$ cat src/rtl/se_pkg.sv
`default_nettype none
// ============================================================================
// Module : se_pkg
// Brief  : Shared definitions for the squeeze-excitation FC stages.
//          - Q8.8 fixed-point widths.
//          - FC sequencer state encoding.
//          - sat_round: round-half-up and saturate from accumulator to Q8.8.
// Rev    : 1.0  initial release
// ============================================================================
package se_pkg;

  localparam int DATA_WIDTH = 16;
  localparam int FRAC_BITS  = 8;
  localparam int ACC_WIDTH  = 40;

  typedef enum logic [1:0] {
    LOAD = 2'd0,
    MAC  = 2'd1,
    EMIT = 2'd2
  } state_e;

  // Limits and rounding constant are held one bit wider than the accumulator.
  // This keeps the rounding addition from overflowing at the extremes.
  localparam logic signed [ACC_WIDTH:0] SAT_MAX =
    {{(ACC_WIDTH-DATA_WIDTH+2){1'b0}}, {(DATA_WIDTH-1){1'b1}}};
  localparam logic signed [ACC_WIDTH:0] SAT_MIN = ~SAT_MAX;
  localparam logic signed [ACC_WIDTH:0] ROUND_HALF =
    {{(ACC_WIDTH+1-FRAC_BITS){1'b0}}, 1'b1, {(FRAC_BITS-1){1'b0}}};

  // The input is an accumulator value at 2*FRAC_BITS fractional bits.
  // The result is rounded half-up to FRAC_BITS, then clamped to DATA_WIDTH.
  function automatic logic signed [DATA_WIDTH-1:0] sat_round(
    input logic signed [ACC_WIDTH-1:0] v
  );
    logic signed [ACC_WIDTH:0] t;
    t = {v[ACC_WIDTH-1], v};
    t = (t + ROUND_HALF) >>> FRAC_BITS;
    if (t > SAT_MAX)      return SAT_MAX[DATA_WIDTH-1:0];
    else if (t < SAT_MIN) return SAT_MIN[DATA_WIDTH-1:0];
    else                  return t[DATA_WIDTH-1:0];
  endfunction

endpackage
`default_nettype wire

$ cat src/rtl/se_mac_unit.sv
`default_nettype none
// ============================================================================
// Module : se_mac_unit
// Brief  : Signed multiply-accumulate with synchronous clear and enable.
//          The product is full precision and sign-extended into the
//          accumulator. Clear takes priority over enable.
// Ports  : clk, rst (async active-low)
//          clr  - zero the accumulator on the next edge
//          en   - add a*b on the next edge
//          a, b - signed operands (A_WIDTH)
//          acc  - registered accumulator (ACC_W)
// Rev    : 1.0  initial release
// ============================================================================
module se_mac_unit
  import se_pkg::*;
#(
  parameter int A_WIDTH = DATA_WIDTH,
  parameter int ACC_W   = ACC_WIDTH
) (
  input  logic                      clk,
  input  logic                      rst,
  input  logic                      clr,
  input  logic                      en,
  input  logic signed [A_WIDTH-1:0] a,
  input  logic signed [A_WIDTH-1:0] b,
  output logic signed [ACC_W-1:0]   acc
);

  logic signed [2*A_WIDTH-1:0] prod;
  logic signed [ACC_W-1:0]     acc_d;
  logic signed [ACC_W-1:0]     acc_q;

  always_comb begin
    prod  = a * b;
    acc_d = acc_q;
    if (clr) begin
      acc_d = '0;
    end else if (en) begin
      acc_d = acc_q + {{(ACC_W-2*A_WIDTH){prod[2*A_WIDTH-1]}}, prod};
    end
  end

  always_ff @(posedge clk or negedge rst) begin
    if (!rst) acc_q <= '0;
    else      acc_q <= acc_d;
  end

  assign acc = acc_q;

endmodule
`default_nettype wire

$ cat src/rtl/se_fc_reduce.sv
`default_nettype none
// ============================================================================
// Module : se_fc_reduce
// Brief  : Serial fully-connected reduction stage of the SE layer.
//          The stage collects IN_CH Q8.8 inputs. It then runs OUT_CH dot
//          products, one MAC per cycle, against the weight memory. Each
//          result gets its bias, is rounded and saturated, and is emitted
//          as a one-cycle strobe.
// Ports  : clk, rst (async active-low)
//          in_data/in_valid/in_ready - input element stream (LOAD only)
//          w_we/w_addr/w_data        - weight write, addr = o*IN_CH+i
//          b_we/b_addr/b_data        - bias write
//          out_data/out_valid        - result stream, no backpressure
//          frame_done                - strobes with the last result
//          busy                      - high in MAC or EMIT; blocks writes
// Rev    : 1.0  initial release
// ============================================================================
module se_fc_reduce
  import se_pkg::*;
#(
  parameter int DATA_WIDTH = se_pkg::DATA_WIDTH,
  parameter int FRAC_BITS  = se_pkg::FRAC_BITS,
  parameter int IN_CH      = 16,
  parameter int OUT_CH     = 4,
  parameter int ACC_WIDTH  = se_pkg::ACC_WIDTH
) (
  input  logic                              clk,
  input  logic                              rst,
  input  logic [DATA_WIDTH-1:0]             in_data,
  input  logic                              in_valid,
  output logic                              in_ready,
  input  logic                              w_we,
  input  logic [$clog2(IN_CH*OUT_CH)-1:0]   w_addr,
  input  logic [DATA_WIDTH-1:0]             w_data,
  input  logic                              b_we,
  input  logic [$clog2(OUT_CH)-1:0]         b_addr,
  input  logic [DATA_WIDTH-1:0]             b_data,
  output logic [DATA_WIDTH-1:0]             out_data,
  output logic                              out_valid,
  output logic                              frame_done,
  output logic                              busy
);

  localparam int CI_W = (IN_CH  > 1) ? $clog2(IN_CH)  : 1;
  localparam int CO_W = (OUT_CH > 1) ? $clog2(OUT_CH) : 1;
  localparam int W_AW = $clog2(IN_CH*OUT_CH);

  // Memories are deliberately left without reset so contents survive rst.
  logic signed [DATA_WIDTH-1:0] x_mem [IN_CH];
  logic signed [DATA_WIDTH-1:0] w_mem [IN_CH*OUT_CH];
  logic signed [DATA_WIDTH-1:0] b_mem [OUT_CH];

  state_e                  state_q, state_d;
  logic [CI_W-1:0]         cnt_i_q, cnt_i_d;
  logic [CO_W-1:0]         cnt_o_q, cnt_o_d;
  logic [DATA_WIDTH-1:0]   out_data_q, out_data_d;
  logic                    out_valid_q, out_valid_d;
  logic                    frame_done_q, frame_done_d;

  logic                    x_we;
  logic                    mac_clr;
  logic                    mac_en;
  logic [W_AW-1:0]         w_rd_idx;
  logic signed [ACC_WIDTH-1:0] mac_acc;
  logic signed [ACC_WIDTH-1:0] bias_ext;
  logic signed [ACC_WIDTH-1:0] round_in;

  assign in_ready = (state_q == LOAD);
  assign busy     = ~in_ready;

  assign w_rd_idx = W_AW'(int'(cnt_o_q) * IN_CH + int'(cnt_i_q));
  assign bias_ext = {{(ACC_WIDTH-DATA_WIDTH){b_mem[cnt_o_q][DATA_WIDTH-1]}}, b_mem[cnt_o_q]};
  // The bias is aligned to the product's 2*FRAC_BITS fraction before rounding.
  assign round_in = mac_acc + (bias_ext <<< FRAC_BITS);

  se_mac_unit #(
    .A_WIDTH (DATA_WIDTH),
    .ACC_W   (ACC_WIDTH)
  ) u_mac (
    .clk (clk),
    .rst (rst),
    .clr (mac_clr),
    .en  (mac_en),
    .a   (x_mem[cnt_i_q]),
    .b   (w_mem[w_rd_idx]),
    .acc (mac_acc)
  );

  always_comb begin
    state_d      = state_q;
    cnt_i_d      = cnt_i_q;
    cnt_o_d      = cnt_o_q;
    out_data_d   = out_data_q;
    out_valid_d  = 1'b0;
    frame_done_d = 1'b0;
    x_we         = 1'b0;
    mac_clr      = 1'b0;
    mac_en       = 1'b0;

    case (state_q)
      LOAD: begin
        if (in_valid) begin
          x_we = 1'b1;
          if (cnt_i_q == CI_W'(IN_CH-1)) begin
            cnt_i_d = '0;
            mac_clr = 1'b1;     // accumulator starts clean for output 0
            state_d = MAC;
          end else begin
            cnt_i_d = cnt_i_q + 1'b1;
          end
        end
      end

      MAC: begin
        mac_en = 1'b1;
        if (cnt_i_q == CI_W'(IN_CH-1)) begin
          cnt_i_d = '0;
          state_d = EMIT;
        end else begin
          cnt_i_d = cnt_i_q + 1'b1;
        end
      end

      EMIT: begin
        out_data_d  = sat_round(round_in);
        out_valid_d = 1'b1;
        mac_clr     = 1'b1;     // ready for the next output's MAC run
        if (cnt_o_q == CO_W'(OUT_CH-1)) begin
          frame_done_d = 1'b1;
          cnt_o_d      = '0;
          state_d      = LOAD;
        end else begin
          cnt_o_d = cnt_o_q + 1'b1;
          state_d = MAC;
        end
      end

      default: begin
        state_d = LOAD;
      end
    endcase
  end

  always_ff @(posedge clk or negedge rst) begin
    if (!rst) begin
      state_q      <= LOAD;
      cnt_i_q      <= '0;
      cnt_o_q      <= '0;
      out_data_q   <= '0;
      out_valid_q  <= 1'b0;
      frame_done_q <= 1'b0;
    end else begin
      state_q      <= state_d;
      cnt_i_q      <= cnt_i_d;
      cnt_o_q      <= cnt_o_d;
      out_data_q   <= out_data_d;
      out_valid_q  <= out_valid_d;
      frame_done_q <= frame_done_d;
    end
  end

  always_ff @(posedge clk) begin
    if (x_we)         x_mem[cnt_i_q] <= in_data;
    if (w_we && !busy) w_mem[w_addr] <= w_data;
    if (b_we && !busy) b_mem[b_addr] <= b_data;
  end

  assign out_data   = out_data_q;
  assign out_valid  = out_valid_q;
  assign frame_done = frame_done_q;

endmodule
`default_nettype wire

$ cat config.mk
export PLATFORM = ihp-sg13g2
export DESIGN_NAME = se_fc_reduce
export DESIGN_NICKNAME = d
export VERILOG_FILES = /design/src/rtl/se_pkg.sv /design/src/rtl/se_mac_unit.sv /design/src/rtl/se_fc_reduce.sv
export SDC_FILE = /design/constraint.sdc
export NUM_CORES = 2
export LEC_CHECK = 0
export BUFFER_PORTS_ARGS = -buffer_cell sg13g2_buf_2
export CAP_MARGIN = 0
export CORE_UTILIZATION = 60
export CTS_CLUSTER_SIZE = 4
export DETAILED_ROUTE_END_ITERATION = 7
export PLACE_DENSITY_LB_ADDON = 0.05
export SETUP_SLACK_MARGIN = 0.1
export SLEW_MARGIN = 20
export SYNTH_ARGS = -nofsm -noshare
export SYNTH_HDL_FRONTEND = slang
export SYNTH_SLANG_ARGS = --single-unit
$ cat constraint.sdc
create_clock -name clk -period 7.1 [get_ports clk]
set_input_delay 1.775 -clock clk [delete_from_list [all_inputs] [get_ports clk]]
set_output_delay 1.775 -clock clk [all_outputs]
set_load 0.05 [all_outputs]
## After elaboration in Yosys (flattened, before gate mapping)

Memory sizes are Yosys's and may differ from the RTL's.
Cells that the tools add are included.

| operators by class | value |
|---|---|
| $add $sub $neg | 6 |
| eq/ne operators | 7 |
| bitwise gates (word level) | 1 |
| muxes and demuxes | 28 |
| reductions and logical operators | 7 |
| div/mod/pow operators | 0 |
| $lt $le $gt $ge | 2 |
| multiply operators | 1 |
| shifts and indexed selects | 0 |

Operators by type and width:

| cell | number |
|---|---|
| 40-bit 2-to-1 mux | 2 |
| 40-bit by 9-bit adder with 41-bit output, second input constant | 1 |
| 40-bit by 24-bit adder with 40-bit output | 1 |
| 40-bit adder | 1 |
| 33-bit by 16-bit greater-than comparator with 1-bit output, second input constant | 1 |
| 33-bit by 16-bit less-than comparator with 1-bit output, second input constant | 1 |
| 16-bit by 16-bit multiplier with 32-bit output | 1 |
| 16-bit 2-to-1 mux | 2 |
| 1-bit 2-to-1 mux | 15 |
| 2-bit 2-to-1 mux | 4 |
| 4-bit 2-to-1 mux | 2 |
| 4-bit case mux with 2 select lines | 1 |
| 6-bit by 4-bit adder with 6-bit output | 1 |
| 2-bit case mux with 3 select lines | 1 |
| 4-bit by 1-bit adder with 4-bit output, second input constant | 1 |
| 2-bit equality test, second input constant | 2 |
| 4-bit equality test, second input constant | 1 |
| 2-bit != test, second input constant | 2 |
| 2-bit nonzero test | 2 |
| 3-bit AND reduction | 1 |
| 2-bit by 1-bit adder with 2-bit output, second input constant | 1 |
| 2-bit by 1-bit equality test with 1-bit output, second input constant | 1 |
| 1-bit logical AND | 2 |
| 2-bit logical NOT | 1 |
| other kinds (4) | 4 |

| word-level totals | value |
|---|---|
| output and inout bits | 20 |
| bits in writable memories | 1344 |
| register bits after elaboration | 66 |
| bits in latches | 0 |
| input port bits | 61 |
| logic and storage cells | 62 |
| memories | 3 |
| memory bits (read-only) | 0 |

Memories:

| memory | words | bits a word | rd ports | clocked after memory_dff | write ports | RTL line | text |
|---|---|---|---|---|---|---|---|
| w_mem | 64 | 16 | 1 | 0 | 1 | se_fc_reduce.sv:50 | `logic signed [DATA_WIDTH-1:0] w_mem [IN_CH*OUT_CH];` |
| x_mem | 16 | 16 | 1 | 0 | 1 | se_fc_reduce.sv:49 | `logic signed [DATA_WIDTH-1:0] x_mem [IN_CH];` |
| b_mem | 4 | 16 | 1 | 0 | 1 | se_fc_reduce.sv:51 | `logic signed [DATA_WIDTH-1:0] b_mem [OUT_CH];` |

## Depth between registers and ports, before layout

An unclocked memory read counts as a cell.

| logic depth | value |
|---|---|
| depth after elaboration | 6 |
| mapped depth | 64 |

## By module

From an unflattened synthesis, not the netlist that was laid out.

| second synthesis, totals | value |
|---|---|
| cells, all modules | 7274 |
| area, all modules | 150115.2 µm² |

Modules (own cells, without submodules):

| module | area an instance (µm²) | cells an instance | instances | sequential area each (µm²) |
|---|---|---|---|---|
| se_fc_reduce | 118185.8 | 4293 | 1 | 67114.7 |
| se_mac_unit | 31929.4 | 2981 | 1 | 1959.6 |

## Least setup slack after synthesis

No wires, ideal clock.

| timing path | value |
|---|---|
| path type | register to register |
| from | register cnt_i_q[0] |
| to | register u_mac.acc_q[37] (netlist: u_mac.acc[37]) |
| required time | 6.972 ns |
| arrival | 6.368 ns |
| library setup time | 0.128 ns |
| slack | 0.604 ns |
| stages on the path, launching flop included | 56 |
| buffers on the path | 16 |
| path through | dfrbpq_1 -> buf_16 -> buf_16 -> buf_16 -> buf_16 -> buf_8 -> buf_8 -> buf_8 -> buf_8 -> buf_4 -> mux4_1 -> mux4_1 -> mux4_1 -> buf_2 -> nand2_1 -> xor2_1 -> xor2_1 -> xor2_1 -> [20 not listed] -> and3_2 -> nand3_1 -> a21oi_2 -> o21ai_1 -> buf_4 -> o21ai_1 -> a21oi_1 -> o21ai_1 -> a21o_2 -> a22oi_1 -> a21o_1 -> a221oi_1 -> nor2_1 -> o21ai_1 -> buf_4 -> mux2_1 -> xnor2_1 -> o21ai_1 |

| on the way | value |
|---|---|
| cells in the longest elaborated chain, start to end | 6 |

RTL lines:

| item | RTL line | text |
|---|---|---|
| start, declared | se_fc_reduce.sv:54 | `logic [CI_W-1:0] cnt_i_q, cnt_i_d;` |
| start signal, assigned | se_fc_reduce.sv:154 | `cnt_i_q <= cnt_i_d;` |
| 6-bit by 4-bit adder with 6-bit output | se_fc_reduce.sv:71 | `assign w_rd_idx = W_AW'(int'(cnt_o_q) * IN_CH + int'(cnt_i_q));` |
| memory read 64 x 16 bit | - |  |
| 16-bit by 16-bit multiplier with 32-bit output | se_mac_unit.sv:34 | `prod = a * b;` |
| 40-bit adder | se_mac_unit.sv:39 | `acc_d = acc_q + {{(ACC_W-2*A_WIDTH){prod[2*A_WIDTH-1]}}, prod};` |
| 40-bit 2-to-1 mux | se_mac_unit.sv:38 | `end else if (en) begin` |
| 40-bit 2-to-1 mux | se_mac_unit.sv:36 | `if (clr) begin` |
| end signal, assigned | se_mac_unit.sv:44 | `if (!rst) acc_q <= '0;` |
| end signal, assigned | se_mac_unit.sv:45 | `else acc_q <= acc_d;` |
| end, declared | se_mac_unit.sv:31 | `logic signed [ACC_W-1:0] acc_q;` |

Several ways; a longest one is shown, not always the timed one. The select of a mux whose other input is x is not followed.
A chain may end at the register's enable or synchronous reset.

## Worst setup path in the final report

| timing path | value |
|---|---|
| from | register cnt_i_q[3] |
| to | register u_mac.acc_q[17] (netlist: u_mac.acc[17]) |

The elaborated chain is that of the path after synthesis.

==> results.cfg <==
[outcome]
result_of_the_run = finished, violations left
violations = max-fanout violations, negative setup slack

[yosys]
ys_top_cells_by_area = sg13g2_dfrbpq_1 (45%), sg13g2_mux2_1 (19%), sg13g2_mux4_1 (4.9%)
yosys.cell_count.top_type = sg13g2_mux2_1
netlist.top_cell.by_area = sg13g2_dfrbpq_1
synth.cells.most_frequent = sg13g2_mux2_1 (1,629), sg13g2_dfrbpq_1 (1,410), sg13g2_buf_1 (673)
synth-warning-count = 1
syn-mean-instance-area_um2 = 19.4
postSynth.topFlopCell = sg13g2_dfrbpq_1
number_of_register_bits_inferred_by_synthesis = 1410
ys_types = 45
netlist_area_mm2 = 0.153
synthDominantCellAreaShare_pct = 45.1
post_syn_instances = 7908
part_of_the_yosys_area_used_for_sequential_elements_pct = 45.1

[detailed_routing]
vias = 65700
detail_route.wl_per_cell_um = 32.0
drt-initial-drc-count = 4058
first_pass_iters = 5
totalWireLength_mm = 338
avgViaCountPerCell = 6.21
drt.antenna.violating_nets = 0
drc_errors = 0

[critical_path]
critPathSlowestCell = sg13g2_xor2_1
worst_ep_required_time_ns = 7.43
worstSetupPathType = flip-flop to flip-flop
critPathMaxFanout = 7
reg2reg_depth = 73
regToRegEndpoint = u_mac.acc[17]
end_kind = flip-flop
critical_register_to_register_path_startpoint = cnt_i_q[3]
kind_of_start_point_of_the_critical_path = flip-flop
setup.reg_to_reg.worst_slack_ns = -0.52
timing.critical_path.from = cnt_i_q[3]
critical-path-top-cell-by-count = sg13g2_buf_1
critical_path.max_stage_delay_ns = 0.26
cp.arrival_ns = 7.94

[die]
initial_core_util_pct = 60.3
well_tap_count = 0
floorplan.die.width_um = 540
boundaryPins = 81
core_mm2 = 0.254
chipHeight_um = 540
die-area_mm2 = 0.292
rows = 133

[sta]
fin_hold_viols = 0
layout_worst_path_cycle_share_pct = 107
tightestPinTransition_ns = 0.768
max_freq_mhz = 131
relSlewSlack_pct = 69.4
clock_skew_ns = 0.0235
postLayoutSetupSlackWorst_ns = -0.516
timing_max_transition_violations_final = 0
setup_viol = 13
layout_min_cycle_time_ns = 7.62
fanout_violations = 1
rsz0062_at_grt = true

[global_route]
number_of_global_route_vias_before_repair = 65900
overflow = 0
all_layer_global_routing_usage_pct = 14.4
antenna_found_initial = 1
grt_pass1_wl_mm = 499
grt_start_max_net_pins = 17

[final_layout]
antenna_cells = 0
postLayoutCoreUtil_pct = 75.1
final_layout_size_suffix_gt1_share_pct = 10.6
area_delta_synth_final_pct = 24.4
design.final.nets = 10600

[clocking]
clockRootBuffer = sg13g2_buf_16
cts.hold.buffers_added = 0
cts.reportedPaths.clkPinSlew_ns = 0.02
clk-insertion-delay-late_ns = 0.45
tritoncts.num_buffers = 434
maximum_root_to_sink_buffer_count = 4
htreeDepth = 6
numClockSinks = 1410
cts_tree = done

[placement]
globalplace.congestion = 0.510
numPortBuffers = 80
detailedPlacementHpwl_mm = 255

[job]
maxCapViolCount = 0

[hold_path]
hold_path.class = flip-flop to flip-flop
timing.hold.worst.start = u_mac.acc[30]
min_to = u_mac.acc[30]
whs_path_depth = 2
==> repair_timing <==
item / CTS / global route
setup buffers: 155 / 56
resized for setup: 145 / 72
pin swaps: 155 / 137
endpoints found under the setup margin: 12 / 32
==> stage by stage <==
stage | cells | TNS [ns] | worst slack (ns) | area (um2) | hold slack [ns]
after detailed placement | 9897 | -4.85 | -0.554 | 167000 | 0.296
after global placement | 9897 | -3.06 | -0.435 | 167000 | 0.289
final | 10600 | -3.37 | -0.516 | 191000 | 0.298
after global routing | 10600 | -10.97 | -1.01 | 191000 | 0.320
after floorplan | 9251 | 0 | 0.604 | 163000 | 0.285
after CTS | 10500 | 0 | 0.0419 | 190000 | 0.302
==> cells in the final DEF (no fill, tap or decap), types with 111 or more instances in the layout <==
| cell type | Yosys | routed |
|---|---|---|
| sg13g2_nand2b_1 | 178 | 177 |
| sg13g2_tiehi | 1 | 1344 |
| sg13g2_xnor2_1 | 466 | 466 |
| sg13g2_o21ai_1 | 424 | 424 |
| sg13g2_mux2_1 | 1629 | 1626 |
| sg13g2_dfrbpq_1 | 1410 | 1407 |
| sg13g2_a22oi_1 | 134 | 134 |
| sg13g2_buf_1 | 673 | 1343 |
| sg13g2_nand3_1 | 111 | 111 |
| sg13g2_xor2_1 | 155 | 155 |
| sg13g2_a221oi_1 | 134 | 134 |
| sg13g2_mux4_1 | 196 | 196 |
| sg13g2_inv_1 | 142 | 140 |
| sg13g2_buf_2 | 128 | 335 |
| sg13g2_nand2_1 | 494 | 482 |
| sg13g2_a21oi_1 | 310 | 296 |
| sg13g2_nor2_1 | 445 | 430 |
| sg13g2_a21o_1 | 117 | 116 |
| sg13g2_buf_16 | 21 | 470 |
==> worst max-delay path, delay by kind of cell (launching register included) <==
| family | cells | cell delay, ns |
|---|---|---|
| compound gates | 10 | 1.26 |
| simple gates | 14 | 1.76 |
| flops | 1 | 0.23 |
| buf+inv | 45 | 3.58 |
| xor+xnor | 4 | 0.66 |
==> cells by family after synthesis <==
group | count (synthesis) | synth area share (%)
AO/OA/AOI/OAI | 1130 | 7.64
XOR/XNOR | 621 | 5.88
buffers and inverters | 1150 | 7.30
flip-flops | 1410 | 45.1
multiplexers | 1826 | 24.2
other | 1 | 0.00474
AND/OR/NAND/NOR | 1770 | 9.90
==> how the worst max path moves through the flow <==
stage / end / cells after the start / slack [ns]
final: u_mac.acc[17] / 73 / -0.52
after floorplan: u_mac.acc[37] / 55 / 0.60
after global routing: u_mac.acc[17] / 73 / -1.01
after CTS: u_mac.acc[37] / 54 / 0.04
after global placement: u_mac.acc[37] / 51 / -0.43
after detailed placement: u_mac.acc[37] / 51 / -0.55
==> flip-flops by register name (all words and copies together), names as in the netlist <==
signal,count
b_mem,64
cnt_i_q,4
w_mem,1024
state_q,2
cnt_o_q,2
u_mac.acc,40
x_mem,256
out_data,16
out_valid,1
frame_done,1
==> cell type report <==
class | count | area, um2
Fill cell | 10100 | 63200
Clock inverter | 1 | 7.26
Clock buffer | 465 | 21100
Inverter | 153 | 875
Multi-Input combinational cell | 5347 | 73400
Tie cell | 1344 | 9750
Timing Repair Buffer | 1854 | 16500
Sequential cell | 1410 | 69100
==> metal layers <==
layer | part of all wire (%) | global-route usage, % | wire length [um] | vias up
Metal1 | - | - | - | 32800
Metal2 | 53 | 36.6 | 180000 | 30700
Metal3 | 41 | 21.4 | 138000 | 2178
Metal4 | 5.8 | 1.07 | 19600 | 20
Metal5 | 0.033 | 0.00574 | 112 | -
Power is left out: the tool's default activity adds up to more than one toggle a clock period on the data nets, which glitch-free logic cannot reach.
